**config.mk**
```make
export PLATFORM = asap7
export DESIGN_NAME = fetch_unit
export DESIGN_NICKNAME = d
export VERILOG_FILES = /design/src/rtl/fetch_unit.sv
export SDC_FILE = /design/constraint.sdc
export NUM_CORES = 1
export LEC_CHECK = 0
export BUFFER_PORTS_ARGS = -buffer_cell BUFx2_ASAP7_75t_R
export CAP_MARGIN = 20
export CORE_AREA = 1 1 20.2 20.4
export CORNER = TC
export CTS_BUF_LIST = BUFx2_ASAP7_75t_R BUFx4_ASAP7_75t_R BUFx8_ASAP7_75t_R
export CTS_CLUSTER_SIZE = 40
export DETAILED_ROUTE_END_ITERATION = 16
export DIE_AREA = 0 0 21.2 21.4
export PLACE_DENSITY = 0.69
export RECOVER_POWER = 100
export SYNTH_ARGS = -nofsm -noshare
export SYNTH_HDL_FRONTEND = slang
export SYNTH_SLANG_ARGS = --single-unit
export TNS_END_PERCENT = 100
```
**constraint.sdc**
```tcl
# times in ps, capacitances in fF
create_clock -name clk -period 980 [get_ports clk]
set_input_delay 245 -clock clk [delete_from_list [all_inputs] [get_ports clk]]
set_output_delay 245 -clock clk [all_outputs]
set_load 1 [all_outputs]
```
**src/rtl/fetch_unit.sv**
```systemverilog
// Instruction fetch front-end: issues sequential reads, holds in-order responses in a
// small circular prefetch buffer and hands them out one per cycle; redirects flush it.
module fetch_unit #(
  parameter int unsigned ADDR_W   = 12,
  parameter int unsigned INST_W   = 32,
  parameter int unsigned DEPTH    = 4,
  parameter int unsigned RESET_PC = 0,
  parameter int unsigned PC_STEP  = 1
) (
  input  logic              clk,
  input  logic              rst,
  input  logic              en,
  input  logic              redir_valid,
  input  logic [ADDR_W-1:0] redir_target,
  output logic              imem_req,
  output logic [ADDR_W-1:0] imem_addr,
  input  logic              imem_rvalid,
  input  logic [INST_W-1:0] imem_rdata,
  output logic              inst_valid,
  input  logic              inst_ready,
  output logic [INST_W-1:0] inst_data,
  output logic [ADDR_W-1:0] inst_pc,
  output logic              err
);

  localparam int unsigned PW = $clog2(DEPTH);
  localparam int unsigned CW = PW + 1;
  localparam logic [CW:0] OCC_MAX = (CW+1)'(DEPTH);
  localparam logic [ADDR_W-1:0] PC_RST = ADDR_W'(RESET_PC);
  localparam logic [ADDR_W-1:0] PC_INC = ADDR_W'(PC_STEP);

  typedef logic [PW-1:0] ptr_t;
  typedef logic [CW-1:0] cnt_t;

  logic [ADDR_W-1:0] fetch_pc_q, fetch_pc_d;
  logic [ADDR_W-1:0] pc_q   [DEPTH];
  logic [INST_W-1:0] data_q [DEPTH];
  logic [DEPTH-1:0]  filled_q;
  ptr_t              alloc_ptr_q, alloc_ptr_d;
  ptr_t              fill_ptr_q, fill_ptr_d;
  ptr_t              head_ptr_q, head_ptr_d;
  cnt_t              alloc_cnt_q, alloc_cnt_d;
  cnt_t              unfill_cnt_q, unfill_cnt_d;
  cnt_t              drop_cnt_q, drop_cnt_d;
  logic              err_q, err_d;

  logic       issue, fill, pop, drop_dec, none_owed;
  logic [CW:0] occ;
  cnt_t        owed;

  // Entries still awaiting data plus responses already marked for discard.
  assign owed      = drop_cnt_q + unfill_cnt_q;
  assign none_owed = (owed == '0);
  assign occ       = {1'b0, alloc_cnt_q} + {1'b0, drop_cnt_q};

  assign issue    = en & ~redir_valid & ~rst & (occ < OCC_MAX);
  assign fill     = imem_rvalid & ~redir_valid & (drop_cnt_q == '0) & (unfill_cnt_q != '0);
  assign drop_dec = imem_rvalid & ~redir_valid & (drop_cnt_q != '0);

  assign imem_req   = issue;
  assign imem_addr  = fetch_pc_q;
  assign inst_valid = filled_q[head_ptr_q] & ~redir_valid;
  assign pop        = inst_valid & inst_ready;
  assign inst_data  = inst_valid ? data_q[head_ptr_q] : '0;
  assign inst_pc    = inst_valid ? pc_q[head_ptr_q] : '0;
  assign err        = err_q;

  always_comb begin
    fetch_pc_d   = fetch_pc_q;
    alloc_ptr_d  = alloc_ptr_q;
    fill_ptr_d   = fill_ptr_q;
    head_ptr_d   = head_ptr_q;
    alloc_cnt_d  = alloc_cnt_q;
    unfill_cnt_d = unfill_cnt_q;
    drop_cnt_d   = drop_cnt_q;
    err_d        = err_q | (imem_rvalid & none_owed);
    if (redir_valid) begin
      fetch_pc_d   = redir_target;
      alloc_ptr_d  = '0;
      fill_ptr_d   = '0;
      head_ptr_d   = '0;
      alloc_cnt_d  = '0;
      unfill_cnt_d = '0;
      // A response arriving this cycle retires one outstanding request.
      drop_cnt_d   = owed - cnt_t'(imem_rvalid & ~none_owed);
    end else begin
      if (issue) fetch_pc_d = fetch_pc_q + PC_INC;
      alloc_ptr_d  = alloc_ptr_q + ptr_t'(issue);
      fill_ptr_d   = fill_ptr_q + ptr_t'(fill);
      head_ptr_d   = head_ptr_q + ptr_t'(pop);
      alloc_cnt_d  = alloc_cnt_q + cnt_t'(issue) - cnt_t'(pop);
      unfill_cnt_d = unfill_cnt_q + cnt_t'(issue) - cnt_t'(fill);
      drop_cnt_d   = drop_cnt_q - cnt_t'(drop_dec);
    end
  end

  always_ff @(posedge clk or posedge rst) begin
    if (rst) begin
      fetch_pc_q   <= PC_RST;
      alloc_ptr_q  <= '0;
      fill_ptr_q   <= '0;
      head_ptr_q   <= '0;
      alloc_cnt_q  <= '0;
      unfill_cnt_q <= '0;
      drop_cnt_q   <= '0;
      err_q        <= 1'b0;
    end else begin
      fetch_pc_q   <= fetch_pc_d;
      alloc_ptr_q  <= alloc_ptr_d;
      fill_ptr_q   <= fill_ptr_d;
      head_ptr_q   <= head_ptr_d;
      alloc_cnt_q  <= alloc_cnt_d;
      unfill_cnt_q <= unfill_cnt_d;
      drop_cnt_q   <= drop_cnt_d;
      err_q        <= err_d;
    end
  end

  // Issue, fill and pop always address distinct entries, so they can coexist.
  always_ff @(posedge clk or posedge rst) begin
    if (rst) begin
      filled_q <= '0;
      for (int i = 0; i < DEPTH; i++) begin
        pc_q[i]   <= '0;
        data_q[i] <= '0;
      end
    end else if (redir_valid) begin
      filled_q <= '0;
    end else begin
      if (issue) pc_q[alloc_ptr_q] <= fetch_pc_q;
      if (fill) begin
        data_q[fill_ptr_q]   <= imem_rdata;
        filled_q[fill_ptr_q] <= 1'b1;
      end
      if (pop) filled_q[head_ptr_q] <= 1'b0;
    end
  end

endmodule

```
==> results of run 1 <==
[sequential cells by signal, summed over array words and instances, names as in the netlist]
signal and cells:
err 1, filled_q 4, drop_cnt_q 3, fill_ptr_q 2
imem_addr 12, unfill_cnt_q 3, pc_q 48, alloc_cnt_q 3
head_ptr_q 2, alloc_ptr_q 2, data_q 128
[worst max-delay path by stage]
stage	startpoint	to	slack (ps)	cells past startpoint
global placement	redir_valid	inst_data[18]	234	5
floorplan	rst	alloc_cnt_q[0]$_DFF_PP0_	164	1
global route	rst	data_q[23]$_DFFE_PP0P_	126	4
detailed placement	redir_valid	inst_data[22]	233	5
finish	rst	data_q[23]$_DFFE_PP0P_	166	4
CTS	head_ptr_q[0]$_DFF_PP0_	inst_data[10]	198	6
[per-layer routing]
metal | vias to the layer above | share of wire
M1 | 4049 | -
M2 | 6215 | 0.40
M3 | 594 | 0.47
M4 | 119 | 0.094
M5 | 0 | 0.043
M6 | 0 | 0
M7 | - | 0
[stage by stage]
stage,instances,power [W],cell area [µm²]
5_1_grt,1560,0.0007404,185.6
3_3_place_gp,1511,0.0004991,178.0
6_report,1560,0.0007157,185.6
3_5_place_dp,1511,0.0004999,178.0
2_1_floorplan,1335,0.0004801,171.6
4_1_cts,1558,0.0007180,185.0
[cell usage in the layout (no fill, tap or decap), types with 13 or more instances in the layout]
cell	n
NAND2x1	274
OA21x2	224
DFFASRHQNx1	208
TIEHIx1	208
BUFx2	125
INVx1	120
OA211x2	95
BUFx8	34
AO21x1	22
AND2x2	14
XNOR2x2	13
[synth_stat cells (2+ instances only)]
master	instances
AND2x2	14
AND3x1	9
AO211x2	3
AO21x1	22
AO32x1	9
AOI211x1	2
AOI21x1	3
AOI221x1	2
BUFx2	62
BUFx3	21
BUFx6f	3
DFFASRHQNx1	208
FAx1	3
INVx1	119
NAND2x1	274
NOR2x1	8
OA211x2	95
OA21x2	224
OAI21x1	4
OR2x2	6
OR3x1	9
OR4x1	3
OR5x1	2
XNOR2x2	13
[area by class of cell]
type                    instances  area, µm²
fillers                      1933      181.9
tie cells                     208      9.098
inverters                     120      5.249
multi-input cells             713      71.59
flip-flops and latches        208      78.85
well taps                     142      4.141
repair buffers                122      9.725
clock inverters                 2     0.1166
clock buffers                  45      6.838
[critical path, cell delays in order]
cell and delay [ps]:
BUFx2 17, INVx1 334, BUFx2 173, BUFx24 68
[logic make-up after synthesis]
group / Yosys count
AO/OA/AOI/OAI: 368
other: 1
AND/OR/NAND/NOR: 327
XOR/XNOR: 15
adder cells (fa/ha/maj): 3
buffers and inverters: 206
flip-flops: 208
[power groups by stage]
stage / registers, W / logic [W] / clock network, W
2_1_floorplan: 0.000316 / 0.000164 / 0
3_3_place_gp: 0.000319 / 0.000180 / 0
3_5_place_dp: 0.000319 / 0.000181 / 0
4_1_cts: 0.000314 / 0.000182 / 0.000222
5_1_grt: 0.000317 / 0.000192 / 0.000231
6_report: 0.000315 / 0.000182 / 0.000219
==> reports/metrics.yaml, run 1 <==
status: "finished, violations left"
violations: "max-capacitance violations, max-slew violations"
path_max_fanout: 96
end_kind: "async pin"
switchingPower_w: 0.0002006
setup_tns_ps: 0
drive_gt1_frac: 0.3709
clock_latency_ps: 99
r2r_slack_ps: 479
p_leak_nw: 154.1
htree_levels: 1
finalWirelength_um: 3260
critPathKind: "in -> async"
p_int_w: 0.0005150
timing.final.crit_share: 0.8310
die_x_um: 21.20
hold-path-cell-count: 1
maxCapViolCount: 1
r2r_cells: 5
m3_usage: 0.1628
p_clk_frac: 0.306
chipHeight_um: 21.40
drt_pass1_iterations: 3
relSlewSlack: -1.621
area_growth_pct: 14.19
seq_area_frac_synth: 0.4851
overflow: 0
max_freq_mhz: 1228
synth_cells: 1128
numPortBuffers: 108
synth.largest_area_cell: "DFFASRHQNx1"
cts_tree: "built"
gr-usage-m2: 0.2135
clkTransAtPathRegs_ps: 16
cp.arrival_ps: 931
final_net_count: 1452
ys.warnings.count: 1
cts_setup_buffers: 0
drt-initial-drc-count: 284
antenna_cells: 0
dp_hpwl_um: 2032
timing.hold.ws_ps: 58.07
use_m4: 0.01964
synth_top_area_frac: 0.4851
synth_compound_area_frac: 0.2446
tightestPinTransition_ps: 838.6
postCtsHoldBufs: 0
wl_m2_um: 1295
ys_types: 34
io_pins: 109
final_util: 0.5051
post_cts_resized: 0
hp-class: "reg -> reg"
routedWlPerCell_um: 2.090
start_util: 0.4423
switching_share: 0.2802
dieArea_um2: 453.7
hold_viol: 0
drt_drc_violations_left: 0
peakVddDrop_uv: 1250
ys_ff_latch: 208
core_um2: 367.5
post-place-ws_ps: 232.5
grt_pass1_vias: 9780
r2r_start: "drop_cnt_q[1]$_DFF_PP0_"
cts_inserted_buffers: 26
min-delay-start: "err$_DFF_PP0_"
busiest_layer: "M2"
ant_nets: 0
synth_xor_area_frac: 0.01489
num_rows: 71
fin_ws_ps: 165.7
wl_m4_um: 306
cts_root_buf: "BUFx4"
period_minus_slack_ps: 814.3
setup_viol: 0
start_kind: "primary input"
synthSimpleGateAreaFrac: 0.1772
synth_comb_area_leader: "compound AO/OA/AOI/OAI gates"
power_frac_seq: 0.440
clkSinkCount: 208
report.final.slew_viol_count: 97
combPwrFrac: 0.255
cts_buffer_depth: 3
grt_pass1_wl_um: 5123
synthArstFlopShare: 1.000
place_congestion: 0.5400
wl_m3_um: 1518
grt_max_degree: 130
grt_setup_unrepaired: "false"
clock_skew_ps: 6.751
synthAdderAreaFrac: 0.003767
timing.rr.end: "pc_q[11]$_DFFE_PP0P_"
synth_ff_type: "DFFASRHQNx1"
grtUsageTotal: 0.08560
syn_area_um2: 162.5
min_to: "err$_DFF_PP0_"
postSynthAreaPerCell_um2: 0.1441
drt-vias-per-instance: 7.037
yosys-top-cells-area: "DFFASRHQNx1, NAND2x1, OA21x2, OA211x2, INVx1"
power_density_nw_per_um2: 3856
via_count: 10980
required_ps: 1097
Power figures use the tool's default switching activity.
==> run 2: changes to the inputs <==
==> constraint.sdc (replaced) <==
# times in ps, capacitances in fF
create_clock -name clk -period 850 [get_ports clk]
set_input_delay 212.5 -clock clk [delete_from_list [all_inputs] [get_ports clk]]
set_output_delay 212.5 -clock clk [all_outputs]
set_load 1 [all_outputs]
==> run 2 against run 1 <==
Effect of this change:
- first-iteration DRC count increased by 3.2%
- setup slack worse by 79 ps
- sequential share of layout area is 0.41 points higher
- the run still ends with max-capacitance violations, max-slew violations unresolved
- design area is 0.96% lower
- clock skew rose by 1.4 ps
- die area is the same
==> reports/metrics.yaml, run 2 (synthesis gave the netlist of run 1 again) <==
setup_tns_ps: 0
dieArea_um2: 453.7
drt-initial-drc-count: 293
relSlewSlack: -1.194
ant_nets: 0
p_leak_nw: 150.7
hold_viol: 0
cts_root_buf: "BUFx4"
post_cts_resized: 0
cts_setup_buffers: 0
area_growth_pct: 13.10
p_clk_frac: 0.284
fin_total_pwr_w: 0.0008017
m3_usage: 0.1716
start_kind: "primary input"
use_m4: 0.01828
htree_levels: 1
critPathKind: "in -> async"
via_count: 10910
tightestPinTransition_ps: 702.2
drive_gt1_frac: 0.3683
postCtsHoldBufs: 0
regMostFlops: "data_q"
io_pins: 109
final_cell_mix: "NAND2x1, OA21x2, DFFASRHQNx1, TIEHIx1, BUFx2"
cts_tree: "built"
post-place-ws_ps: 180.5
crit_buf_inv: 3
final_common_cell: "NAND2x1"
cts_inserted_buffers: 26
path_max_fanout: 132
clkSinkCount: 208
clkTransAtPathRegs_ps: 15
slowest_stage: "BUFx2"
core_um2: 367.5
power_density_nw_per_um2: 4361
fin_ws_ps: 86.46
finalWirelength_um: 3239
path_delay_family: "buffers and inverters"
grt_max_degree: 150
clock_latency_ps: 100
drt-vias-per-instance: 7.019
violations: "max-capacitance violations, max-slew violations"
antenna_cells: 0
peakVddDrop_uv: 1183
grtUsageTotal: 0.08577
timing.final.crit_share: 0.8983
switching_share: 0.2885
max_freq_mhz: 1310
final_net_count: 1450
cp_cell_sequence: "BUFx2, INVx1, BUFx2"
num_rows: 71
status: "finished, violations left"
cts_buffer_depth: 3
report.final.slew_viol_count: 265
routedWlPerCell_um: 2.084
clock_skew_ps: 8.103
chipHeight_um: 21.40
start_util: 0.4423
grt_setup_unrepaired: "false"
gr-usage-m2: 0.2063
busiest_layer: "M2"
largest_register_ffs: 128
end_kind: "async pin"
cp_common_cell: "BUFx2"
numPortBuffers: 108
power_frac_seq: 0.454
cp.arrival_ps: 893
grt_pass1_vias: 10020
drt_pass1_iterations: 4
combPwrFrac: 0.262
place_congestion: 0.5646
grt_pass1_wl_um: 5150
overflow: 0
period_minus_slack_ps: 763.5
maxCapViolCount: 2
drt_drc_violations_left: 0
p_int_w: 0.0005703
required_ps: 980
hp-class: "reg -> reg"
switchingPower_w: 0.0002313
setup_viol: 0
cpPeakStageDelay_ps: 263
r2r_slack_ps: 345
die_x_um: 21.20
dp_hpwl_um: 1987
[run 2: cell types whose count changed in the layout (fill, tap and decap cells not counted)]
cell and change:
BUFx3 +1, INVx4 +1, BUFx6f -1, INVx2 -1
BUFx10 +1, BUFx2 +2, BUFx24 -2, BUFx8 -7
[run 2: path summary, 6_finish.rpt]
kind	end	start	cells after the start
hold / removal	err$_DFF_PP0_	err$_DFF_PP0_	1
setup / recovery	pc_q[10]$_DFFE_PP0P_	rst	3
hold reg to reg	err$_DFF_PP0_	err$_DFF_PP0_	1
min in group asynchronous	err$_DFF_PP0_	rst	2
max in group clk	inst_data[18]	head_ptr_q[0]$_DFF_PP0_	6
setup reg to reg	data_q[61]$_DFFE_PP0P_	unfill_cnt_q[1]$_DFF_PP0_	6
[run 2: worst reg2reg max path: stages (launching register included)]
cell	delay, ps
DFFASRHQNx1	83
AND3x1	29
OR4x1	57
OR3x1	105
BUFx2	130
NAND2x1	52
OA21x2	27
[run 2: area by class of cell]
cell class              count  area, µm²
flip-flops and latches    208      78.85
clock buffers              41      5.832
fillers                  1940      183.7
inverters                 120      5.249
multi-input cells         713      71.59
well taps                 142      4.141
clock inverters             2     0.1458
tie cells                 208      9.098
repair buffers            120      8.923
[run 2: layer usage]
layer	up-vias	wire length, µm	share of wire
M1	4040	-	-
M2	6185	1259	0.39
M3	565	1560	0.48
M4	115	287	0.089
M5	2	131	0.040
M6	0	0	0
M7	-	0	0
[run 2: metrics by stage]
step	area, µm²	std cells	util	hold slack, ps
finish	183.8	1554	0.5002	57.67
global route	183.8	1554	0.5002	59.32
CTS	184.3	1554	0.5015	57.40
detailed placement	178.3	1511	0.4852	57.60
global placement	178.3	1511	0.4852	56.63
floorplan	171.6	1335	-	53.57
[run 2: power groups by stage]
stage          clock network [W]  logic [W]  registers (W)
3_3_place_gp                   0   0.000209       0.000368
5_1_grt                 0.000242   0.000221       0.000367
4_1_cts                 0.000231   0.000211       0.000362
6_report                0.000228   0.000210       0.000364
2_1_floorplan                  0   0.000189       0.000364
3_5_place_dp                   0   0.000210       0.000368
